**config.mk**
```make
export PLATFORM = asap7
export DESIGN_NAME = div_unit_seq_flat
export DESIGN_NICKNAME = d
export VERILOG_FILES = /design/src/rtl/div_unit_seq_if.sv /design/src/rtl/div_unit_seq.sv /design/src/flat_wrapper.sv
export SDC_FILE = /design/constraint.sdc
export NUM_CORES = 1
export LEC_CHECK = 0
export CAP_MARGIN = 15
export CORE_MARGIN = 0.75
export CORE_UTILIZATION = 55
export CORNER = TC
export CTS_CLUSTER_SIZE = 12
export DETAILED_ROUTE_END_ITERATION = 7
export DONT_BUFFER_PORTS = 1
export GPL_TIMING_DRIVEN = 0
export PLACE_DENSITY_LB_ADDON = 0.05
export SKIP_LAST_GASP = 1
export SLEW_MARGIN = 20
export SYNTH_ARGS = -nofsm -noshare
export SYNTH_HDL_FRONTEND = slang
export SYNTH_SLANG_ARGS = --single-unit
```
**constraint.sdc**
```tcl
# times in ps, capacitances in fF
create_clock -name clk -period 523 [get_ports clk]
set_input_delay 26.15 -clock clk [delete_from_list [all_inputs] [get_ports clk]]
set_output_delay 26.15 -clock clk [all_outputs]
set_load 1 [all_outputs]
```
**src/rtl/div_unit_seq_if.sv**
```systemverilog
// Execute-stage handshake for the sequential divider: one-cycle start with operands,
// busy as the stall request, done pulse with a held result.
interface div_unit_seq_if #(
    parameter int DATA_WIDTH = 32
);
    logic                  start_i;
    logic [1:0]            op_i;
    logic [DATA_WIDTH-1:0] dividend_i;
    logic [DATA_WIDTH-1:0] divisor_i;
    logic                  flush_i;
    logic                  busy_o;
    logic                  done_o;
    logic [DATA_WIDTH-1:0] result_o;

    modport master (
        output start_i, op_i, dividend_i, divisor_i, flush_i,
        input  busy_o, done_o, result_o
    );

    modport slave (
        input  start_i, op_i, dividend_i, divisor_i, flush_i,
        output busy_o, done_o, result_o
    );
endinterface

```
**src/rtl/div_unit_seq.sv**
```systemverilog
// RV32M DIV/DIVU/REM/REMU restoring divider; DATA_WIDTH+2 cycles normal, 1 cycle for /0 and overflow.
// No queueing: start is ignored while busy_o is high; flush aborts to IDLE without done_o.
module div_unit_seq #(
    parameter int DATA_WIDTH = 32,
    parameter int CNT_W      = $clog2(DATA_WIDTH) + 1
) (
    input  logic           clk,
    input  logic           rst,
    div_unit_seq_if.slave  bus
);
    localparam logic [1:0] OP_DIV = 2'b00;
    localparam logic [1:0] OP_REM = 2'b10;

    typedef enum logic [1:0] {S_IDLE, S_CALC, S_FIX, S_DONE} state_t;

    state_t                r_state;
    state_t                w_next;
    logic [1:0]            r_op;
    logic                  r_sa;
    logic                  r_sb;
    logic [DATA_WIDTH-1:0] r_rem;
    logic [DATA_WIDTH-1:0] r_quo;
    logic [DATA_WIDTH-1:0] r_div;
    logic [CNT_W-1:0]      r_cnt;
    logic [DATA_WIDTH-1:0] r_result;

    logic                  w_accept;
    logic                  w_busy;
    logic                  w_done;
    logic                  w_sa;
    logic                  w_sb;
    logic [DATA_WIDTH-1:0] w_mag_a;
    logic [DATA_WIDTH-1:0] w_mag_b;
    logic                  w_div_zero;
    logic                  w_ovf;
    logic                  w_fast;
    logic [DATA_WIDTH-1:0] w_fast_res;
    logic [DATA_WIDTH:0]   w_shift;
    logic [DATA_WIDTH:0]   w_diff;
    logic [DATA_WIDTH-1:0] w_quo_s;
    logic [DATA_WIDTH-1:0] w_rem_s;
    logic [DATA_WIDTH-1:0] w_fix_res;

    assign w_accept   = bus.start_i && !bus.flush_i && (r_state == S_IDLE || r_state == S_DONE);
    // Sign flags only exist for the signed ops (op_i[0]==0).
    assign w_sa       = !bus.op_i[0] && bus.dividend_i[DATA_WIDTH-1];
    assign w_sb       = !bus.op_i[0] && bus.divisor_i[DATA_WIDTH-1];
    assign w_mag_a    = w_sa ? (~bus.dividend_i + 1'b1) : bus.dividend_i;
    assign w_mag_b    = w_sb ? (~bus.divisor_i + 1'b1) : bus.divisor_i;
    assign w_div_zero = (bus.divisor_i == '0);
    assign w_ovf      = !bus.op_i[0]
                        && (bus.dividend_i == {1'b1, {(DATA_WIDTH-1){1'b0}}})
                        && (bus.divisor_i == '1);
    assign w_fast     = w_div_zero || w_ovf;

    always_comb begin
        w_fast_res = '0;
        if (w_div_zero)
            w_fast_res = bus.op_i[1] ? bus.dividend_i : '1;
        else if (!bus.op_i[1])
            w_fast_res = bus.dividend_i;
    end

    assign w_shift   = {r_rem, r_quo[DATA_WIDTH-1]};
    assign w_diff    = w_shift - {1'b0, r_div};
    assign w_quo_s   = (r_op == OP_DIV && (r_sa ^ r_sb)) ? (~r_quo + 1'b1) : r_quo;
    assign w_rem_s   = (r_op == OP_REM && r_sa) ? (~r_rem + 1'b1) : r_rem;
    assign w_fix_res = r_op[1] ? w_rem_s : w_quo_s;

    always_ff @(posedge clk) begin
        if (!rst)
            r_state <= S_IDLE;
        else
            r_state <= w_next;
    end

    always_comb begin
        w_next = r_state;
        w_busy = 1'b0;
        w_done = 1'b0;
        case (r_state)
            S_IDLE: begin
                if (w_accept)
                    w_next = w_fast ? S_DONE : S_CALC;
            end
            S_CALC: begin
                w_busy = 1'b1;
                if (r_cnt == CNT_W'(1))
                    w_next = S_FIX;
            end
            S_FIX: begin
                w_busy = 1'b1;
                w_next = S_DONE;
            end
            S_DONE: begin
                w_done = 1'b1;
                if (w_accept)
                    w_next = w_fast ? S_DONE : S_CALC;
                else
                    w_next = S_IDLE;
            end
            default: w_next = S_IDLE;
        endcase
        if (bus.flush_i)
            w_next = S_IDLE;
    end

    always_ff @(posedge clk) begin
        if (!rst) begin
            r_op     <= '0;
            r_sa     <= 1'b0;
            r_sb     <= 1'b0;
            r_rem    <= '0;
            r_quo    <= '0;
            r_div    <= '0;
            r_cnt    <= '0;
            r_result <= '0;
        end else if (w_accept) begin
            r_op  <= bus.op_i;
            r_sa  <= w_sa;
            r_sb  <= w_sb;
            r_rem <= '0;
            r_quo <= w_mag_a;
            r_div <= w_mag_b;
            r_cnt <= CNT_W'(DATA_WIDTH);
            if (w_fast)
                r_result <= w_fast_res;
        end else if (r_state == S_CALC && !bus.flush_i) begin
            r_cnt <= r_cnt - 1'b1;
            if (!w_diff[DATA_WIDTH]) begin
                r_rem <= w_diff[DATA_WIDTH-1:0];
                r_quo <= {r_quo[DATA_WIDTH-2:0], 1'b1};
            end else begin
                r_rem <= w_shift[DATA_WIDTH-1:0];
                r_quo <= {r_quo[DATA_WIDTH-2:0], 1'b0};
            end
        end else if (r_state == S_FIX && !bus.flush_i) begin
            r_result <= w_fix_res;
        end
    end

    assign bus.busy_o   = w_busy;
    assign bus.done_o   = w_done;
    assign bus.result_o = r_result;
endmodule
```
**src/flat_wrapper.sv**
```systemverilog
// flat-port wrapper written by rule: the top's interface ports become plain ports
module div_unit_seq_flat 
#(
    parameter int DATA_WIDTH = 32,
    parameter int CNT_W      = $clog2(DATA_WIDTH) + 1
)
  (clk, rst, bus_start_i, bus_op_i, bus_dividend_i, bus_divisor_i, bus_flush_i, bus_busy_o, bus_done_o, bus_result_o);
  div_unit_seq_if #(.DATA_WIDTH(DATA_WIDTH)) bus_i ();
  input  logic clk;
  input  logic rst;
  input wire logic [$bits(bus_i.start_i)-1:0] bus_start_i;
  input wire logic [$bits(bus_i.op_i)-1:0] bus_op_i;
  input wire logic [$bits(bus_i.dividend_i)-1:0] bus_dividend_i;
  input wire logic [$bits(bus_i.divisor_i)-1:0] bus_divisor_i;
  input wire logic [$bits(bus_i.flush_i)-1:0] bus_flush_i;
  output wire logic [$bits(bus_i.busy_o)-1:0] bus_busy_o;
  output wire logic [$bits(bus_i.done_o)-1:0] bus_done_o;
  output wire logic [$bits(bus_i.result_o)-1:0] bus_result_o;
  assign bus_i.start_i = bus_start_i;
  assign bus_i.op_i = bus_op_i;
  assign bus_i.dividend_i = bus_dividend_i;
  assign bus_i.divisor_i = bus_divisor_i;
  assign bus_i.flush_i = bus_flush_i;
  assign bus_busy_o = bus_i.busy_o;
  assign bus_done_o = bus_i.done_o;
  assign bus_result_o = bus_i.result_o;
  div_unit_seq #(.DATA_WIDTH(DATA_WIDTH), .CNT_W(CNT_W)) u_core (.clk(clk), .rst(rst), .bus(bus_i));
endmodule
```
==> results.toml, run 1 <==
[critical_path]
cp.arrival_ps = 595
cp_cell_sequence = "AND2x2 -> FAx1 -> MAJx2 -> MAJx2 -> AOI21x1 -> OA211x2 -> NOR3x1 -> NOR3x1 -> OR2x2 -> BUFx2 -> AO221x1 -> BUFx2 -> AND2x2 -> BUFx2"
endpoint_kind = "flop"
slowest_delay_ps = 78
worstSetupStartpointType = "flop"
crit_buf_inv = 3
crit_path_frequent_cell = "BUFx2"
crit_slowest_cell = "DFFHQNx2"
critPathKind = "flop to flop"
required_ps = 605
crit_fanout = 10
cpLargestDelayFamily = "simple AND/OR/NAND/NOR gates"

[pwr]
switchingPower_mw = 0.365
leakage_nw = 199
power_density_nw_per_um2 = 5470
clockPowerShare_pct = 31.7
seq_power_share_pct = 31.7
p_int_mw = 0.757
finalPower_mw = 1.12
vdd_ir_drop_max_mv = 2.55
comb_power_share_pct = 36.6
swShare_pct = 32.5

[floorplanning]
pin_count = 104
core.rowCount = 67
die_x_um = 19.8
core-area_um2 = 331
die_h_um = 19.8
die-area_um2 = 393
start_util_pct = 55.8

[timing]
finClkSkew_ps = 7.41
relSlewSlack_pct = 65.0
timing.final.crit_period_ps = 513
finalCritPeriodShare_pct = 98.0
max_freq_mhz = 1950
rsz0062_at_grt = "no"
timing.setup.tns_ps = 0
slew_violations = 0
setup_violations = 0
timing.final.hold_violations = 0
worst-slew-pin-transition_ps = 112

[placement]
io_buffers = 0
dp_hpwl_um = 4010
gp_congestion = 0.642

[clock_tree]
clock_latency_ps = 90
postCtsSetupBuffers = 0
cts_buffers = 17
clockBufferDepth = 2
cts.sinks = 140
h-tree-depth = 4
cts_root_buffer = "BUFx4"
tritoncts = "done"
cts.reportedPaths.clkPinSlew_ps = 18

[grt]
grt_max_degree = 17
gr-total-overflow = 0
track_usage_pct = 16.0
first_global_vias = 13800
grt_pass1_wl_um = 7620

[synthesis]
synthCells = 1533
seq_area_frac_synth_pct = 22.1
ys_ff_latch = 140
yosys_most_used_dff = "DFFHQNx1"
async_flop_share_pct = 0
yosys_warnings = 1
synth_cell_types = 38
syn-num-nets = 1604
syn_avg_cell_area_um2 = 0.121
netlist_area_um2 = 185

[routing]
drtIter0Drc = 391
vias = 15800
wl_um = 5200
wl_per_cell_um = 2.84
dr.pass1.iters = 4
route.antenna.remaining_nets = 0
vias_per_cell = 8.60
drc = 0

[finish]
seqCellArea_um2 = 40.8
drive_above_1_share_pct = 50.6
num_antenna_cells = 0
multiInputGateArea_um2 = 131
n_fill_cell = 1917
mostFrequentLayoutCell = "BUFx2"
nets = 1756
areaGrowthSynthToFinish_pct = 11.0
final_cell_mix = "BUFx2, AO21x1, DFFHQNx1, XNOR2x2, AND2x2"

[run]
cap_violations = 0

[worst_hold_path]
hold_class = "primary input to flop"

[status]
outcome = "complete, no violations"
sequential cells by signal (all words and copies together) (netlist names):
name	count
u_core.r_sa	1
u_core.r_state	2
u_core.r_cnt	6
u_core.r_div	32
u_core.r_op	2
u_core.r_rem	32
u_core.r_quo	32
u_core.r_sb	1
u_core.bus.result_o	32
cell type report:
class,instances,share of cell area [%]
clock buffer,20,2.17
timing repair buffer,133,4.73
multi-input combinational,1174,64.0
buffer,108,3.89
clock inverter,12,1.09
tap,134,1.90
sequential,140,19.9
inverter,111,2.37
per-stage QoR:
stage               instance area, um^2  hold WS, ps  util [%]  setup slack [ps]  instances
floorplan                           185         43.6         -              78.2       1533
global placement                    189         45.0      57.0              24.4       1667
detailed placement                  189         45.2      57.0              23.8       1667
CTS                                 205       0.0758      61.8              17.4       1825
global route                        205      0.00482      62.0              2.19       1832
finish                              205         5.26      62.0              10.5       1832
synth_stat cells, drive strengths merged, types with 13 or more instances:
cell / instances / share of area (%)
OR2: 28 / 1.3
MAJ: 42 / 3.0
DFFHQN: 140 / 22
AOI21: 16 / 1.0
XNOR2: 132 / 11
NOR2: 21 / 0.99
XOR2: 53 / 4.6
NAND2: 100 / 4.7
AO21: 151 / 7.1
OA21: 87 / 4.8
AND5: 14 / 0.88
OR3: 63 / 3.0
AND3: 72 / 3.4
OA211: 105 / 6.6
AND4: 30 / 1.7
AND2: 123 / 5.8
INV: 111 / 2.6
OR4: 15 / 0.83
OAI21: 13 / 0.82
OAI22: 37 / 2.9
BUF: 108 / 4.3
AO32: 15 / 0.95
power by group through the flow:
stage	registers (mW)	logic (mW)	clock network [mW]
after global placement	0.366	0.379	0
after floorplan	0.362	0.340	0
after detailed placement	0.366	0.381	0
final	0.355	0.411	0.356
after CTS	0.355	0.405	0.358
after global routing	0.355	0.425	0.368
tightest hold or removal path: stages:
cell and delay (ps):
BUFx2 15, OAI21x1 7, BUFx2 17, AO32x1 24, BUFx2 18
path summary, 6_finish.rpt:
check	startpoint	endpoint	slack [ps]	cells past startpoint
setup reg to reg	u_core.r_quo[31]$_SDFFE_PN0P_	u_core.r_quo[0]$_SDFFE_PN0P_	10	14
setup / recovery	u_core.r_quo[31]$_SDFFE_PN0P_	u_core.r_quo[0]$_SDFFE_PN0P_	10	14
hold / removal	bus_divisor_i[27]	u_core.r_div[27]$_SDFFE_PN0P_	5	5
hold reg to reg	u_core.r_rem[2]$_SDFFE_PP0P_	u_core.r_rem[2]$_SDFFE_PP0P_	66	1
cells by family after synthesis:
family                     synth area share [%]
and+or+nand+nor                            23.2
adders and majority gates                  3.09
AOI/OAI and AO/OA                          28.6
buffers and inverters                      6.94
xor gates and xnor gates                   16.0
DFF                                        22.1
repair_timing:
action                                 4_1_cts  5_1_grt
gates resized for setup                      0        1
setup endpoints to repair                    0        1
endpoints found under the hold margin       81        9
hold buffers                               126        7
metal layers:
| layer | vias up | wire length, um | GRT usage [%] |
|---|---|---|---|
| M3 | 1264 | 2440 | 31.4 |
| M2 | 8650 | 1910 | 38.4 |
| M6 | 0 | 0 | 0 |
| M7 | - | 0 | 0 |
| M1 | 5732 | - | - |
| M5 | 0 | 111 | 2.74 |
| M4 | 113 | 745 | 5.15 |
Power figures use the tool's default switching activity.
==> run 2: changes to the inputs <==
- CORE_ASPECT_RATIO: unset -> 1.1
==> results.toml, run 2 (synthesized netlist as in run 1, its figures left out) <==
[status]
outcome = "complete, no violations"

[timing]
timing.final.hold_violations = 0
fin_ws_ps = 14.2
rsz0062_at_grt = "no"
worst-slew-pin-transition_ps = 114
max_freq_mhz = 1970
finalCritPeriodShare_pct = 97.3
timing.setup.tns_ps = 0
finClkSkew_ps = 6.97
timing.final.crit_period_ps = 509
setup_violations = 0
relSlewSlack_pct = 64.3
slew_violations = 0

[critical_path]
rr_worst_depth = 12
reg2reg_to = "u_core.r_rem[27]$_SDFFE_PP0P_"
crit_slowest_cell = "DFFHQNx1"
required_ps = 596
crit_fanout = 10
worstSetupStartpointType = "flop"
r2r_start = "u_core.r_quo[31]$_SDFFE_PN0P_"
crit_buf_inv = 1
cp_cell_sequence = "AND2x2 -> FAx1 -> MAJx2 -> MAJx2 -> AOI21x1 -> OA211x2 -> NOR3x1 -> NOR3x1 -> OR2x2 -> BUFx2 -> AND5x1 -> AO211x2"
reg2reg_slack_ps = 14
cp.arrival_ps = 581
endpoint_kind = "flop"
slowest_delay_ps = 79
critPathKind = "flop to flop"
cpLargestDelayFamily = "simple AND/OR/NAND/NOR gates"

[pwr]
vdd_ir_drop_max_mv = 3.05
power_density_nw_per_um2 = 5460
clockPowerShare_pct = 31.5
switchingPower_mw = 0.349
leakage_nw = 198
finalPower_mw = 1.11
comb_power_share_pct = 36.6
swShare_pct = 31.4
p_int_mw = 0.763
seq_power_share_pct = 31.9

[floorplanning]
die_h_um = 20.7
die_x_um = 19.0
die-area_um2 = 393
pin_count = 104
start_util_pct = 56.1
core-area_um2 = 330
core.rowCount = 70

[finish]
num_antenna_cells = 0
final_cell_mix = "BUFx2, AO21x1, DFFHQNx1, XNOR2x2, AND2x2"
areaGrowthSynthToFinish_pct = 10.1
nets = 1742
drive_above_1_share_pct = 50.1
n_fill_cell = 1854
mostFrequentLayoutCell = "BUFx2"

[routing]
dr.pass1.iters = 4
wl_m2_um = 1750
drtIter0Drc = 417
vias_per_cell = 8.38
drc = 0
route.antenna.remaining_nets = 0
wl_m3_um = 2670
wl_per_cell_um = 2.83
wl_m4_um = 524
vias = 15300
wl_um = 5170

[placement]
gp_congestion = 0.639
post-place-ws_ps = 18.6
dp_hpwl_um = 3990
io_buffers = 0

[clock_tree]
clock_latency_ps = 89
h-tree-depth = 4
clockBufferDepth = 2
cts_buffers = 17
cts_root_buffer = "BUFx4"
postCtsSetupBuffers = 0
tritoncts = "done"
cts.reportedPaths.clkPinSlew_ps = 19
cts.sinks = 140

[grt]
gr-total-overflow = 0
first_global_vias = 13600
grt_max_degree = 17
grt_pass1_wl_um = 7540
track_usage_pct = 15.6

[run]
cap_violations = 0

[worst_hold_path]
hold_class = "primary input to flop"
hp-start = "bus_dividend_i[13]"
min_path_cells = 4
hold_end = "u_core.r_quo[13]$_SDFFE_PN0P_"
run 2: final cells by class:
| class | count | area [um^2] | area share [%] |
|---|---|---|---|
| multi-input cells | 1174 | 131 | 64.5 |
| flip-flops and latches | 140 | 40.8 | 20.1 |
| repair buffers | 119 | 8.68 | 4.26 |
| plain buffers | 108 | 7.98 | 3.92 |
| clock buffers | 23 | 4.88 | 2.40 |
| inverters | 111 | 4.86 | 2.39 |
| well taps | 140 | 4.08 | 2.01 |
| clock inverters | 9 | 1.02 | 0.501 |
run 2: worst min-delay path, cell delays in order:
cell,delay [ps]
BUFx2,17
XNOR2x2,26
AO21x1,18
AND2x2,18
run 2: metal layers:
| metal | share of wire (%) | GRT usage, % |
|---|---|---|
| M3 | 52 | 34.7 |
| M6 | 0.019 | 0 |
| M5 | 4.2 | 4.53 |
| M7 | 0.12 | 0.171 |
| M2 | 34 | 32.7 |
| M4 | 10 | 3.03 |
run 2: power groups by stage:
stage / clock, mW / sequential, mW / combinational (mW)
detailed placement: 0 / 0.366 / 0.379
CTS: 0.349 / 0.355 / 0.402
global placement: 0 / 0.366 / 0.378
floorplan: 0 / 0.362 / 0.340
finish: 0.351 / 0.355 / 0.407
global route: 0.361 / 0.356 / 0.419
run 2: worst max-delay path by stage:
stage                                        from                                   to  slack, ps  depth (start not counted)
global route        u_core.r_quo[31]$_SDFFE_PN0P_        u_core.r_rem[27]$_SDFFE_PP0P_          4                         12
finish              u_core.r_quo[31]$_SDFFE_PN0P_        u_core.r_rem[27]$_SDFFE_PP0P_         14                         12
detailed placement              bus_dividend_i[0]  u_core.bus.result_o[5]$_SDFFE_PN0P_         19                         11
floorplan                       bus_dividend_i[0]  u_core.bus.result_o[4]$_SDFFE_PN0P_         78                         11
CTS                 u_core.r_quo[31]$_SDFFE_PN0P_        u_core.r_rem[27]$_SDFFE_PP0P_         19                         12
global placement                bus_dividend_i[0]  u_core.bus.result_o[4]$_SDFFE_PN0P_         16                         11
run 2: stage by stage:
stage	std cells	utilization, %	instance area, um^2	hold WS [ps]
6_report	1824	61.7	204	3.12
3_3_place_gp	1673	57.3	189	45.1
4_1_cts	1821	61.7	203	0.443
5_1_grt	1824	61.7	204	0.0440
2_1_floorplan	1533	-	185	43.6
3_5_place_dp	1673	57.3	189	44.9
run 2: what timing repair did:
item,4_1_cts,5_1_grt
hold buffers,116,3
gates resized for setup,0,0
hold endpoints to repair,79,3
==> run 3: changes to the inputs <==
- CELL_PAD_IN_SITES_DETAIL_PLACEMENT: unset -> 1
- CELL_PAD_IN_SITES_GLOBAL_PLACEMENT: unset -> 2
- CORE_UTILIZATION: 55 -> 42
==> results.toml, run 3 (synthesized netlist as in run 1, its figures left out) <==
[timing]
timing.setup.tns_ps = 0
timing.final.hold_violations = 0
fin_ws_ps = 12.7
worst_hold_slack_ps = 3.93
worst-slew-pin-transition_ps = 106
finClkSkew_ps = 7.70
max_freq_mhz = 1960
relSlewSlack_pct = 66.9
setup_violations = 0
finalCritPeriodShare_pct = 97.6
timing.final.crit_period_ps = 510
slew_violations = 0
rsz0062_at_grt = "no"

[critical_path]
endpoint_kind = "flop"
crit_fanout = 10
required_ps = 589
worstSetupStartpointType = "flop"
cp.arrival_ps = 576
critPathKind = "flop to flop"

[clock_tree]
hold_buffers = 94
cts.sinks = 140
cts.reportedPaths.clkPinSlew_ps = 14
cts_resized = 0
postCtsSetupBuffers = 0
tritoncts = "done"
cts_root_buffer = "BUFx8"
clock_latency_ps = 82
cts_buffers = 17
h-tree-depth = 4
clockBufferDepth = 2

[finish]
num_antenna_cells = 0
multiInputGateArea_um2 = 131
final_cell_mix = "BUFx2, AO21x1, DFFHQNx1, XNOR2x2, AND2x2"
nets = 1718
seqCellArea_um2 = 40.8
design_area_um2 = 205
n_fill_cell = 2962
mostFrequentLayoutCell = "BUFx2"
drive_above_1_share_pct = 49.4
areaGrowthSynthToFinish_pct = 11.0

[placement]
gp_congestion = 0.589
io_buffers = 0
post-place-ws_ps = 3.28
dp_hpwl_um = 4590
place_area_um2 = 190

[grt]
track_usage_pct = 13.8
grt_pass1_wl_um = 8400
grt_max_degree = 17
gr-total-overflow = 0
first_global_vias = 13700

[floorplanning]
die-area_um2 = 505
die_x_um = 21.5
core-area_um2 = 437
die_h_um = 23.5
pin_count = 104
core.rowCount = 81
start_util_pct = 42.3

[worst_hold_path]
hold_class = "primary input to flop"

[routing]
drc = 0
vias = 15200
route.antenna.remaining_nets = 0
drtIter0Drc = 273
vias_per_cell = 8.37
wl_per_cell_um = 3.24
wl_um = 5900
dr.pass1.iters = 4

[pwr]
power_density_nw_per_um2 = 6150
leakage_nw = 202
vdd_ir_drop_max_mv = 2.11
finalPower_mw = 1.26

[run]
cap_violations = 0

[status]
outcome = "complete, no violations"
run 3: critical path, stage by stage, from the launching register on:
cell and delay (ps):
DFFHQNx1 80, AND2x2 35, FAx1 27, MAJx2 41, MAJx2 32, AOI21x1 18
OA211x2 40, NOR3x1 22, NOR3x1 41, OR2x2 35, BUFx2 39, AND5x1 48
AO211x2 25
run 3: final timing paths:
kind,end,start,cells after the start,slack [ps]
worst max-delay path,u_core.r_rem[27]$_SDFFE_PP0P_,u_core.r_quo[31]$_SDFFE_PN0P_,12,13
worst min-delay path,u_core.r_quo[27]$_SDFFE_PN0P_,bus_dividend_i[27],4,4
worst max register to register,u_core.r_rem[27]$_SDFFE_PP0P_,u_core.r_quo[31]$_SDFFE_PN0P_,12,13
worst min register to register,u_core.r_rem[2]$_SDFFE_PP0P_,u_core.r_rem[2]$_SDFFE_PP0P_,1,68
run 3: stage by stage:
stage | utilization (%) | cells
floorplan | - | 1533
global placement | 43.4 | 1695
detailed placement | 43.4 | 1695
CTS | 46.9 | 1821
global route | 46.9 | 1822
finish | 46.9 | 1822
run 3: where the power goes:
| group | switching, mW | internal [mW] | leakage (nW) |
|---|---|---|---|
| registers | 0.0192 | 0.338 | 31.0 |
| clock network | 0.156 | 0.342 | 13.4 |
| logic | 0.185 | 0.219 | 157 |
run 3: per-layer routing:
layer  track usage (%)  wire [um]
M2                30.1       2250
M3                31.4       3140
M4                1.97        361
M5                2.94        141
M6                   0          0
M7                   0          0
run 3: area by class of cell:
class,count,share of cell area [%]
Clock inverter,3,0.107
Clock buffer,29,4.09
Sequential cell,140,19.9
Inverter,111,2.37
Timing Repair Buffer,95,3.38
Multi-Input combinational cell,1174,64.0
Tap cell,162,2.30
Buffer,108,3.89
